## config.mk

```make
export PLATFORM = asap7
export DESIGN_NAME = lc3_mem_responder
export DESIGN_NICKNAME = d
export VERILOG_FILES = /design/src/rtl/lc3_mem_pkg.sv /design/src/rtl/reg16.sv /design/src/rtl/lc3_mem_responder.sv
export SDC_FILE = /design/constraint.sdc
export NUM_CORES = 1
export LEC_CHECK = 0
export BUFFER_PORTS_ARGS = -buffer_cell BUFx2_ASAP7_75t_R
export CELL_PAD_IN_SITES_DETAIL_PLACEMENT = 1
export CELL_PAD_IN_SITES_GLOBAL_PLACEMENT = 1
export CORE_ASPECT_RATIO = 0.5
export CORE_UTILIZATION = 30
export CORNER = BC
export CTS_BUF_LIST = BUFx16f_ASAP7_75t_R
export CTS_CLUSTER_DIAMETER = 20
export DETAILED_ROUTE_END_ITERATION = 10
export PLACE_DENSITY_LB_ADDON = 0.1
export SLEW_MARGIN = 20
export SYNTH_ARGS = -nofsm -noshare
export SYNTH_HDL_FRONTEND = slang
export SYNTH_SLANG_ARGS = --single-unit
```

## constraint.sdc

```tcl
# times in ps, capacitances in fF
create_clock -name Clk -period 140 [get_ports Clk]
set_input_delay 21 -clock Clk [delete_from_list [all_inputs] [get_ports Clk]]
set_output_delay 21 -clock Clk [all_outputs]
set_load 1 [all_outputs]
```

## src/rtl/lc3_mem_pkg.sv

```systemverilog
// Shared types and constants for the LC-3 memory-port responder.
// Latency: n/a (declarations only).
// Backpressure: n/a (declarations only).
package lc3_mem_pkg;

   // Responder sequencing states
   typedef enum logic [2:0] {
      IDLE    = 3'd0,
      SETUP   = 3'd1,
      ACCESS  = 3'd2,
      DONE    = 3'd3,
      RELEASE = 3'd4
   } mem_state_t;

   // Default address decoded as memory-mapped I/O rather than SRAM
   localparam logic [15:0] IO_ADDR_DEFAULT = 16'hFFFF;

   // Board SRAM address bus width
   localparam int SRAM_AW = 20;

endpackage

```

## src/rtl/reg16.sv

```systemverilog
// 16-bit load-enabled hold register with synchronous active-high reset.
// Latency: q updates on the clock edge where load is high.
// Backpressure: none; q holds its value whenever load is low.
//
// Ports:
//   Clk, Reset  clock and synchronous active-high reset (clears q)
//   load        capture d on the next edge
//   d / q       16-bit data in / held data out
module reg16 (
   input  logic        Clk,
   input  logic        Reset,
   input  logic        load,
   input  logic [15:0] d,
   output logic [15:0] q
);

   always_ff @(posedge Clk) begin
      if (Reset) begin
         q <= '0;
      end else if (load) begin
         q <= d;
      end
   end

endmodule

```

## src/rtl/lc3_mem_responder.sv

```systemverilog
// LC-3 memory-port responder: serves CPU requests from async SRAM or the I/O address.
// Latency: R rises one edge after the FSM enters DONE (E0+1 for I/O, E0+WAIT_CYCLES+2 for SRAM).
// Backpressure: one request at a time; a held MIO_EN parks in RELEASE until it drops.
//
// Ports:
//   Clk, Reset            clock and synchronous active-high reset
//   MIO_EN, R_W, MAR, MDR CPU request (held until R), direction, address, write data
//   MDR_In, R             read data held for the CPU, one-cycle ready pulse
//   Switches, HEX_Data    I/O read source, I/O write target
//   SRAM_*                board SRAM address, data (split in/out + tristate enable), strobes
module lc3_mem_responder
   import lc3_mem_pkg::*;
#(
   parameter int          WAIT_CYCLES = 2,
   parameter logic [15:0] IO_ADDR     = IO_ADDR_DEFAULT
) (
   input  logic               Clk,
   input  logic               Reset,
   input  logic               MIO_EN,
   input  logic               R_W,
   input  logic [15:0]        MAR,
   input  logic [15:0]        MDR,
   output logic [15:0]        MDR_In,
   output logic               R,
   input  logic [15:0]        Switches,
   output logic [15:0]        HEX_Data,
   output logic [SRAM_AW-1:0] SRAM_ADDR,
   output logic [15:0]        SRAM_DQ_O,
   input  logic [15:0]        SRAM_DQ_I,
   output logic               SRAM_DQ_OE,
   output logic               SRAM_CE_N,
   output logic               SRAM_OE_N,
   output logic               SRAM_WE_N,
   output logic               SRAM_UB_N,
   output logic               SRAM_LB_N
);

   localparam int CNT_W = $clog2(WAIT_CYCLES + 1);

   mem_state_t       state_q, state_d;
   logic [CNT_W-1:0] cnt_q, cnt_d;

   // Request captured at acceptance so the CPU side may change afterwards
   logic [15:0] addr_q;
   logic [15:0] data_q;
   logic        wr_q;
   logic        io_q;

   // Next values for the registered outputs, decoded from the current state
   logic r_d, ce_n_d, oe_n_d, we_n_d, bank_n_d, dq_oe_d;

   logic        mdr_load;
   logic        hex_load;
   logic [15:0] mdr_next;

   // ---------------- state / request registers ----------------
   always_ff @(posedge Clk) begin
      if (Reset) begin
         state_q <= IDLE;
         cnt_q   <= '0;
         addr_q  <= '0;
         data_q  <= '0;
         wr_q    <= 1'b0;
         io_q    <= 1'b0;
      end else begin
         state_q <= state_d;
         cnt_q   <= cnt_d;
         if (state_q == IDLE && MIO_EN) begin
            addr_q <= MAR;
            data_q <= MDR;
            wr_q   <= R_W;
            io_q   <= (MAR == IO_ADDR);
         end
      end
   end

   // ---------------- next state and output decode ----------------
   always_comb begin
      state_d  = state_q;
      cnt_d    = cnt_q;
      r_d      = 1'b0;
      ce_n_d   = 1'b1;
      oe_n_d   = 1'b1;
      we_n_d   = 1'b1;
      bank_n_d = 1'b1;
      dq_oe_d  = 1'b0;

      unique case (state_q)
         IDLE: begin
            if (MIO_EN) begin
               state_d = (MAR == IO_ADDR) ? DONE : SETUP;
            end
         end
         SETUP: begin
            ce_n_d   = 1'b0;
            bank_n_d = 1'b0;
            dq_oe_d  = wr_q;
            cnt_d    = CNT_W'(WAIT_CYCLES);
            state_d  = ACCESS;
         end
         ACCESS: begin
            ce_n_d   = 1'b0;
            bank_n_d = 1'b0;
            // Exactly one of OE_N/WE_N is low; the bus is only driven on writes
            oe_n_d   = wr_q;
            we_n_d   = ~wr_q;
            dq_oe_d  = wr_q;
            if (cnt_q == CNT_W'(1)) begin
               state_d = DONE;
            end else begin
               cnt_d = cnt_q - CNT_W'(1);
            end
         end
         DONE: begin
            r_d     = 1'b1;
            // Keep driving write data one cycle past WE_N rising for hold time
            dq_oe_d = wr_q & ~io_q;
            state_d = RELEASE;
         end
         RELEASE: begin
            // A request still held after R must not trigger a second access
            if (!MIO_EN) begin
               state_d = IDLE;
            end
         end
         default: state_d = IDLE;
      endcase
   end

   // ---------------- registered outputs ----------------
   // Every pin lags the state by one edge, so the edge that leaves the last
   // strobe cycle (state DONE) is also the edge that samples read data.
   always_ff @(posedge Clk) begin
      if (Reset) begin
         R          <= 1'b0;
         SRAM_CE_N  <= 1'b1;
         SRAM_OE_N  <= 1'b1;
         SRAM_WE_N  <= 1'b1;
         SRAM_UB_N  <= 1'b1;
         SRAM_LB_N  <= 1'b1;
         SRAM_DQ_OE <= 1'b0;
         SRAM_ADDR  <= '0;
         SRAM_DQ_O  <= '0;
      end else begin
         R          <= r_d;
         SRAM_CE_N  <= ce_n_d;
         SRAM_OE_N  <= oe_n_d;
         SRAM_WE_N  <= we_n_d;
         SRAM_UB_N  <= bank_n_d;
         SRAM_LB_N  <= bank_n_d;
         SRAM_DQ_OE <= dq_oe_d;
         if (state_q == SETUP) begin
            SRAM_ADDR <= {{(SRAM_AW - 16){1'b0}}, addr_q};
            if (wr_q) begin
               SRAM_DQ_O <= data_q;
            end
         end
      end
   end

   // ---------------- CPU-visible hold registers ----------------
   assign mdr_load = (state_q == DONE) && !wr_q;
   assign mdr_next = io_q ? Switches : SRAM_DQ_I;
   assign hex_load = (state_q == DONE) && wr_q && io_q;

   reg16 u_mdr_in (
      .Clk   (Clk),
      .Reset (Reset),
      .load  (mdr_load),
      .d     (mdr_next),
      .q     (MDR_In)
   );

   reg16 u_hex (
      .Clk   (Clk),
      .Reset (Reset),
      .load  (hex_load),
      .d     (data_q),
      .q     (HEX_Data)
   );

endmodule
```

==> results of run 1 <==
-- state kept, by name (all words and copies together) (netlist names) --
register    cells
SRAM_DQ_O      16
cnt_q           2
u_mdr_in.q     16
SRAM_ADDR      16
data_q         16
R               1
SRAM_DQ_OE      1
SRAM_OE_N       1
io_q            1
u_hex.q        16
wr_q            1
SRAM_LB_N       1
SRAM_WE_N       1
state_q         3
addr_q         16
-- power groups by stage --
stage	Sequential, mW	Clock, mW	Combinational [mW]
2_1_floorplan	1.36	0	0.279
3_3_place_gp	1.37	0	0.392
3_5_place_dp	1.36	0	0.395
4_1_cts	1.33	1.23	0.427
5_1_grt	1.34	1.27	0.460
6_report	1.33	1.21	0.435
-- stage by stage --
step,total power [mW],setup TNS (ps),setup slack (ps)
after floorplan,1.64,-1197,-16.5
after global placement,1.76,-1789,-22.1
after detailed placement,1.76,-1940,-23.9
after CTS,2.99,-1596,-20.0
after global routing,3.06,-2213,-26.0
final,2.98,-1782,-24.2
-- logic make-up (layout without fill, tap and decap cells) --
| family | Yosys count | after routing | share of synthesized area (%) |
|---|---|---|---|
| other | 1 | 4 | 0.0653 |
| AND/OR/NAND/NOR | 129 | 131 | 17.2 |
| flip-flops | 108 | 108 | 47.0 |
| buffers and inverters | 153 | 345 | 12.8 |
| AO/OA/AOI/OAI | 124 | 124 | 22.9 |
-- cell type report --
type / count / area share, %
inverter: 111 / 5.59
sequential: 108 / 35.7
clock buffer: 11 / 4.00
clock inverter: 5 / 0.397
tie: 4 / 0.198
tap: 76 / 2.51
timing repair buffer: 218 / 20.4
multi-input combinational: 255 / 31.2
-- worst paths after layout --
| kind | startpoint | endpoint | slack, ps | cells after the start |
|---|---|---|---|---|
| worst max-delay path | state_q[0] | SRAM_DQ_O[0] | -24 | 5 |
| worst min-delay path | MAR[14] | addr_q[14] | 3 | 2 |
| worst max register to register | state_q[0] | SRAM_DQ_O[0] | -24 | 5 |
| worst min register to register | u_mdr_in.q[3] | u_mdr_in.q[3] | 40 | 1 |
-- timing repair --
item / CTS / global route
gates resized for setup: 11 / 16
endpoints found under the setup margin: 100 / 102
endpoints found under the hold margin: 20 / 7
gates cloned: 8 / 1
pin swaps: 25 / 25
hold buffers: 20 / 7
setup buffers: 4 / 3
-- cells in the final DEF (no fill, tap or decap) --
cell      instances
BUFx3            25
NAND2x1          86
BUFx2           169
AND4x1            7
INVx3             3
INVx2             4
OR3x1             5
AND3x2            1
OAI21x1           2
DFFHQNx2          1
OR3x2             4
AND3x4            1
OA21x2            1
NAND2x2           5
INVx1           108
AND2x4            1
DFFHQNx1        107
BUFx16f          11
BUFx4f            1
TIELOx1           4
AO21x1            4
AOI211x1         17
OR4x1             1
AOI21x1           2
NOR2x1            3
AND5x1            2
AND3x1            3
OA211x2          98
INVx5             1
AND4x2            1
BUFx6f           23
OR2x2            11
-- critical path, cell delays in order, from the launching register on --
cell      delay [ps]
DFFHQNx2          50
BUFx6f            18
OR3x2             28
BUFx6f            20
OR2x2             18
OA211x2           25
-- per-layer routing --
| layer | up-vias | GRT usage [%] | share of wire, % |
|---|---|---|---|
| M1 | 2053 | - | - |
| M2 | 2627 | 16.9 | 46 |
| M5 | 0 | 2.27 | 3.9 |
| M6 | 0 | 0 | 0 |
| M7 | - | 0 | 0 |
| M3 | 211 | 12.0 | 42 |
| M4 | 88 | 3.54 | 8.0 |
==> metrics.cfg, run 1 <==
[power]
switching_share_pct = 24.8
internal_power_mw = 2.24
clock_power_share_pct = 40.6
peakVddDrop_mv = 12.1
powerDensity_nw_per_um2 = 33800
p_sw_mw = 0.737
power_frac_comb_pct = 14.6
power_frac_seq_pct = 44.8
static-leakage-power_nw = 61.1

[detailed_routing]
drt-initial-drc-count = 111
wl_m2_um = 759
drc = 0
wl_mm = 1.66
m4_length_um = 133
vias = 4979
wl_m3_um = 702
avgRoutedWirePerCell_um = 2.11
viasPerCell = 6.32
ant_nets = 0
firstDrtPassIters = 4

[placement]
post-dp-hpwl_mm = 1.14
portBuffers = 138
placed_cell_area_sq_um = 80.0
place_congestion = 0.519
dp.cells = 729

[clock_tree]
path_clk_slew_ps = 11
cts_tree = done
cts_root_buf = BUFx16f
clock_path_buffers = 2
clock_sinks = 108
htreeDepth = 3
clk_latency_ps = 40
numCtsBuffers = 9

[synth]
syn_area_per_cell_sq_um = 0.130
ys.flop_type = DFFHQNx1
ys_seq_elements = 108
yosys_warnings = 1
synth_cell_types = 26
synthCells = 515
synth_top_cell_area_share_pct = 47.0
synth_top_area_cell = DFFHQNx1
async_flop_share_pct = 0
synth.most_common_cell = INVx1
synth_area_sq_um = 66.9
synth_common_cells = INVx1, DFFHQNx1, OA211x2
synth_area_leaders = DFFHQNx1, OA211x2, NAND2x1
seq_area_frac_synth_pct = 47.0

[flow_run]
drv_cap = 0

[setup_path]
cp-start-kind = register
criticalPathCategory = reg -> reg
cp-end-kind = register
cp.required_ps = 175
crit_arrival_ps = 200
cp_max_fo = 8

[timing]
fin_hold_ws_ps = 3.44
finalWorstSetupSlack_ps = -24.2
rsz0062_at_grt = yes
max_freq_mhz = 6090
min_period_over_period_pct = 117
tightest_slew_ps = 49.9
setup_viol = 105
slew_headroom_pct = 84.4
drv_slew = 0
clock_skew_ps = 4.08
hold_viol = 0
fin_crit_ps = 164

[floorplanning]
num_rows = 38
die_y_um = 12.6
ios = 143
dieArea_sq_um = 290
core_sq_um = 216
die_x_um = 23.1
start_util_pct = 31.0

[min_path]
min_path_type = in -> reg

[global_routing]
grt_pass1_vias = 4839
grt_util_all_layers_pct = 7.03
grt_start_max_net_pins = 32
grt_overflow = 0
grt_first_pass_wirelength_mm = 2.56

[finish]
syn_to_final_growth_pct = 31.8
fillCellCount = 1375
layout.cells.non_filler = 788
multiInputGateArea_sq_um = 27.5
drive_above_1_share_pct = 50.7
fin_area_sq_um = 88.2
diodes = 0
seq_area_sq_um = 31.5
postLayoutCoreUtil_pct = 40.8
fin_nets = 775

[status]
failed_checks = negative setup slack
status = complete, but fails checks

Power figures use the tool's default switching activity.
==> run 2, diff against run 1 <==
SYNTH_HIERARCHICAL = 1   (was not set)
SYNTH_MINIMUM_KEEP_SIZE = 0   (was not set)
==> metrics.cfg, run 2 <==
[synth]
synthCells = 546  ; +6.0%
synth_area_leaders = DFFHQNx1, NAND2x1, OA211x2
synth_area_sq_um = 69.3  ; +3.5%
ys.flop_type = DFFHQNx1
seq_area_frac_synth_pct = 45.5  ; -1.6 points
synth.most_common_cell = DFFHQNx1
synth_cell_types = 24  ; -7.7%
syn_area_per_cell_sq_um = 0.127  ; -2.4%
synth_top_cell_area_share_pct = 45.5  ; -1.6 points
async_flop_share_pct = 0  ; unchanged
ys_seq_elements = 108  ; unchanged
synth_top_area_cell = DFFHQNx1
synth_common_cells = DFFHQNx1, INVx1, NAND2x1
yosys_warnings = 34  ; +33

[status]
failed_checks = negative setup slack
status = complete, but fails checks

[clock_tree]
numCtsBuffers = 9  ; unchanged
clock_sinks = 108  ; unchanged
cts_tree = done
clock_path_buffers = 2  ; unchanged
cts_root_buf = BUFx16f
clk_latency_ps = 39  ; about the same
htreeDepth = 3  ; unchanged
path_clk_slew_ps = 10  ; about the same

[setup_path]
regToRegSetupSlack_ps = -33  ; -9 ps
r2r_end = u_hex/q[14]
slowest_delay_ps = 43  ; -7 ps
cp.required_ps = 164  ; -11 ps
crit_arrival_ps = 197  ; -2 ps
criticalPathCategory = reg -> reg
cp_max_fo = 7  ; -1
cp_common_cell = INVx2
r2r_cells = 7  ; +2
cpMaxStageDelayCell = DFFHQNx2
cp-start-kind = register
cp-end-kind = register
crit_chain = INVx2 > OR3x2 > OR3x1 > INVx2 > BUFx6f > NAND2x1 > AOI21x1
r2r_start = state_q[2]

[timing]
setup_viol = 101  ; -3.8%
finalWorstSetupSlack_ps = -33.0  ; -8.85 ps
slew_headroom_pct = 65.2  ; -19 points
max_freq_mhz = 5780  ; -5.1%
clock_skew_ps = 4.01  ; -0.0698 ps
hold_viol = 0  ; unchanged
tightest_slew_ps = 111  ; +61.4 ps
rsz0062_at_grt = yes
fin_crit_ps = 173  ; +8.85 ps
drv_slew = 0  ; unchanged
fin_hold_ws_ps = 2.83  ; -0.605 ps
min_period_over_period_pct = 124  ; +6.3 points

[detailed_routing]
viasPerCell = 6.13  ; -2.9%
wl_mm = 1.73  ; +4.5%
vias = 5096  ; +2.3%
firstDrtPassIters = 2  ; -2
drc = 0  ; unchanged
drt-initial-drc-count = 71  ; -36%
ant_nets = 0  ; unchanged
avgRoutedWirePerCell_um = 2.09  ; -0.95%

[floorplanning]
core_sq_um = 226  ; +4.5%
start_util_pct = 30.7  ; -0.29 points
num_rows = 39  ; +2.6%
dieArea_sq_um = 299  ; +3.1%
die_y_um = 12.7  ; +1.5%
die_x_um = 23.5  ; +1.6%
ios = 143  ; unchanged

[power]
peakVddDrop_mv = 9.82  ; -19%
powerDensity_nw_per_um2 = 32800  ; -2.9%
static-leakage-power_nw = 65.5  ; +7.2%

[finish]
seq_area_sq_um = 31.5  ; unchanged
fillCellCount = 1438  ; +4.6%
syn_to_final_growth_pct = 32.7
drive_above_1_share_pct = 52.9  ; +2.2 points
fin_nets = 816  ; +5.3%
multiInputGateArea_sq_um = 31.2  ; +13%
mostFrequentLayoutCell = BUFx2
diodes = 0  ; unchanged
final_cell_mix = BUFx2, DFFHQNx1, INVx1

[placement]
pre_cts_slack_ps = -35.5  ; -11.6 ps
place_congestion = 0.522  ; +0.46%
post-dp-hpwl_mm = 1.20  ; +6.0%
portBuffers = 138  ; unchanged

[min_path]
hp-start = MDR[8]
hold_depth = 2  ; unchanged
min_to = data_q[8]
min_path_type = in -> reg

[global_routing]
grt_pass1_vias = 5275  ; +9.0%
grt_overflow = 0  ; unchanged
grt_util_all_layers_pct = 7.31  ; +0.28 points
grt_first_pass_wirelength_mm = 2.74  ; +6.8%
grt_start_max_net_pins = 38  ; +19%

[flow_run]
drv_cap = 0  ; unchanged

==> run 2: cell types whose count changed after synthesis, moves of 16 or more <==
cell and change:
AND2x2 +16, AO21x1 +17, AOI211x1 -17, AOI21x1 +30, OA211x2 -32, OR2x2 +27
==> run 2: how the worst max path moves through the flow <==
stage,from,endpoint,slack (ps),cells after the start
final,state_q[2],u_hex/q[14],-33,7
after global routing,state_q[2],addr_q[2],-37,6
after CTS,state_q[2],u_hex/q[8],-33,7
after detailed placement,state_q[2],SRAM_DQ_O[10],-35,6
after global placement,state_q[2],SRAM_DQ_O[12],-33,6
after floorplan,state_q[1],u_hex/q[5],-39,7
==> run 2: metal layers <==
layer	track usage, %	wire, um
M2	17.4	821
M3	13.3	747
M4	3.04	103
M5	2.18	61
M6	0	0
M7	0	0
==> run 2: timing repair <==
| action | in CTS | in global routing |
|---|---|---|
| pin swaps | 11 | 5 |
| setup buffers | 2 | 0 |
| gates resized for setup | 22 | 6 |
| endpoints found under the hold margin | 25 | 2 |
| endpoints found under the setup margin | 101 | 102 |
| hold buffers | 25 | 2 |
| gates cloned | 13 | 1 |
==> run 2: cell type report <==
class,instances,share of cell area [%]
sequential,108,34.3
multi-input combinational,303,33.9
timing repair buffer,225,20.3
inverter,97,4.65
clock buffer,11,3.84
tap,78,2.47
clock inverter,5,0.381
tie,4,0.190
==> run 2: report_power, final <==
part,switching (mW),internal (mW),leakage [nW]
Clock,0.483,0.728,3.82
Combinational,0.226,0.260,44.1
Sequential,0.0446,1.27,17.6
Total,0.754,2.26,65.5
==> run 2: logic make-up (layout without fill, tap and decap cells) <==
| kind of cell | after synthesis | after routing | synth area share (%) |
|---|---|---|---|
| AOI/OAI and AO/OA | 122 | 122 | 19.6 |
| DFF | 108 | 108 | 45.5 |
| buffers and inverters | 138 | 338 | 12.0 |
| other | 1 | 4 | 0.0631 |
| and+or+nand+nor | 177 | 181 | 22.9 |
==> run 2: stage by stage <==
stage	utilization [%]	power, mW	TNS [ps]	instances	area (sq um)
floorplan	-	1.66	-2240	549	70.8
global placement	37.2	1.79	-2595	772	83.9
detailed placement	37.2	1.79	-2729	772	83.9
CTS	40.5	3.04	-2661	828	91.5
global route	40.7	3.10	-3071	831	92.0
finish	40.7	3.01	-2597	831	92.0
==> run 2: critical path: cells and delay by family, from the launching register on <==
family	cells	cell delay, ps
AND/OR/NAND/NOR	3	62
flip-flops	1	43
buffers and inverters	3	41
AO/OA/AOI/OAI	1	8
==> run 3, diff against run 2 <==
BUFFER_PORTS_ARGS = not set   (was -buffer_cell BUFx2_ASAP7_75t_R)
DONT_BUFFER_PORTS = 1   (was not set)
SKIP_CTS_REPAIR_TIMING = 1   (was not set)
==> metrics.cfg, run 3 (synthesis gave the netlist of run 2 again) <==
[finish]
postLayoutCoreUtil_pct = 37.6  ; -3.2 points
layout.cells.non_filler = 727  ; -13%
final_cell_mix = DFFHQNx1, INVx1, BUFx2
seq_area_sq_um = 31.5  ; about the same
mostFrequentLayoutCell = DFFHQNx1
diodes = 0  ; unchanged
drive_above_1_share_pct = 46.7  ; -6.2 points
multiInputGateArea_sq_um = 31.1  ; -0.19%
fin_nets = 712  ; -13%
fillCellCount = 1308  ; -9.0%
syn_to_final_growth_pct = 22.3

[setup_path]
crit_arrival_ps = 207  ; +10 ps
criticalPathCategory = reg -> reg
cp.required_ps = 175  ; +11 ps
cp-end-kind = register
cp_max_fo = 5  ; -2
cp-start-kind = register

[global_routing]
grt_start_max_net_pins = 58  ; +53%
grt_pass1_vias = 4286  ; -19%
grt_first_pass_wirelength_mm = 2.38  ; -13%
grt_util_all_layers_pct = 6.41  ; -0.89 points
grt_overflow = 0  ; unchanged

[timing]
fin_crit_ps = 172  ; -1.40 ps
tightest_slew_ps = 56.2  ; -55.2 ps
min_period_over_period_pct = 123  ; -1.0 points
finalWorstSetupSlack_ps = -31.6  ; +1.40 ps
rsz0062_at_grt = yes
drv_slew = 0  ; unchanged
clock_skew_ps = 6.39  ; +2.38 ps
hold_viol = 39  ; +39
setup_viol = 104  ; +3.0%
fin_hold_ws_ps = -20.3  ; -23.1 ps
max_freq_mhz = 5830  ; +0.82%
slew_headroom_pct = 82.5  ; +17 points

[placement]
place_congestion = 0.528  ; +1.2%
dp.cells = 627  ; -19%
post-dp-hpwl_mm = 1.14  ; -5.4%
portBuffers = 0  ; -100%

[detailed_routing]
firstDrtPassIters = 5  ; +3
viasPerCell = 6.51  ; +6.1%
ant_nets = 0  ; unchanged
avgRoutedWirePerCell_um = 2.28  ; +9.4%
vias = 4732  ; -7.1%
drt-initial-drc-count = 97  ; +37%
drc = 0  ; unchanged
wl_mm = 1.66  ; -4.3%

[floorplanning]
start_util_pct = 30.7  ; unchanged
dieArea_sq_um = 299  ; unchanged
die_x_um = 23.5  ; unchanged
die_y_um = 12.7  ; unchanged
core_sq_um = 226  ; unchanged
ios = 143  ; unchanged
num_rows = 39  ; unchanged

[clock_tree]
clock_path_buffers = 2  ; unchanged
numCtsBuffers = 9  ; unchanged
cts_root_buf = BUFx16f
path_clk_slew_ps = 11  ; about the same
clk_latency_ps = 42  ; +3 ps
htreeDepth = 3  ; unchanged
cts_tree = done
clock_sinks = 108  ; unchanged

[status]
failed_checks = negative hold slack, negative setup slack
status = complete, but fails checks

[power]
static-leakage-power_nw = 60.2  ; -8.0%
powerDensity_nw_per_um2 = 34300  ; +4.7%
peakVddDrop_mv = 11.7  ; +19%

[flow_run]
drv_cap = 0  ; unchanged

[min_path]
min_path_type = in -> reg

[run 3: changes by cell type in the layout (fill, tap and decap cells not counted), moves of 3 or more]
| cell | before | now |
|---|---|---|
| BUFx3 | 29 | 24 |
| NAND2x2 | 20 | 27 |
| BUFx4f | 0 | 3 |
| NAND2x1 | 70 | 63 |
| BUFx12f | 0 | 3 |
| BUFx2 | 171 | 72 |
| BUFx6f | 25 | 22 |
[run 3: report_power, final]
part | internal [mW] | switching (mW) | total (mW)
clock | 0.668 | 0.488 | 1.16
combinational | 0.230 | 0.200 | 0.430
sequential | 1.27 | 0.0498 | 1.32
[run 3: layout make-up]
class                   instances  share of cell area (%)
clock inverters                 6                   0.516
tie cells                       4                   0.206
clock buffers                  10                    3.78
well taps                      78                    2.68
repair buffers                124                    13.8
multi-input cells             300                    36.7
flip-flops and latches        108                    37.2
inverters                      97                    5.09
[run 3: layer usage]
metal / wire length (um) / GRT usage [%] / part of all wire, %
M2: 748 / 15.0 / 45
M3: 700 / 10.3 / 42
M4: 132 / 3.81 / 8.0
M5: 78 / 2.93 / 4.7
M6: 0 / 0 / 0
M7: 0 / 0 / 0
[run 3: stage by stage]
stage	setup slack, ps	power [mW]	setup TNS [ps]	area, sq um
detailed placement	-34.3	1.69	-2417	73.1
CTS	-32.3	2.83	-2182	76.8
floorplan	-39.0	1.66	-2240	70.8
finish	-31.6	2.91	-2408	84.8
global placement	-32.1	1.69	-2371	73.1
global route	-35.7	2.99	-2940	84.8
[run 3: worst paths after layout]
path                            slack (ps)  cells after the start              to       start
worst max register to register         -32                      7     u_hex/q[13]  state_q[2]
worst min-delay path                   -20                      1  u_mdr_in/q[15]       Reset
worst max-delay path                   -32                      7     u_hex/q[13]  state_q[2]
worst min register to register          46                      2        cnt_q[0]    cnt_q[0]
[run 3: worst max-delay path: stages, from the launching register on]
cell      delay [ps]
DFFHQNx2          48
INVx2              8
OR3x1             25
OR3x1             24
INVx2             12
BUFx3             19
OR2x4             20
AOI21x1            6
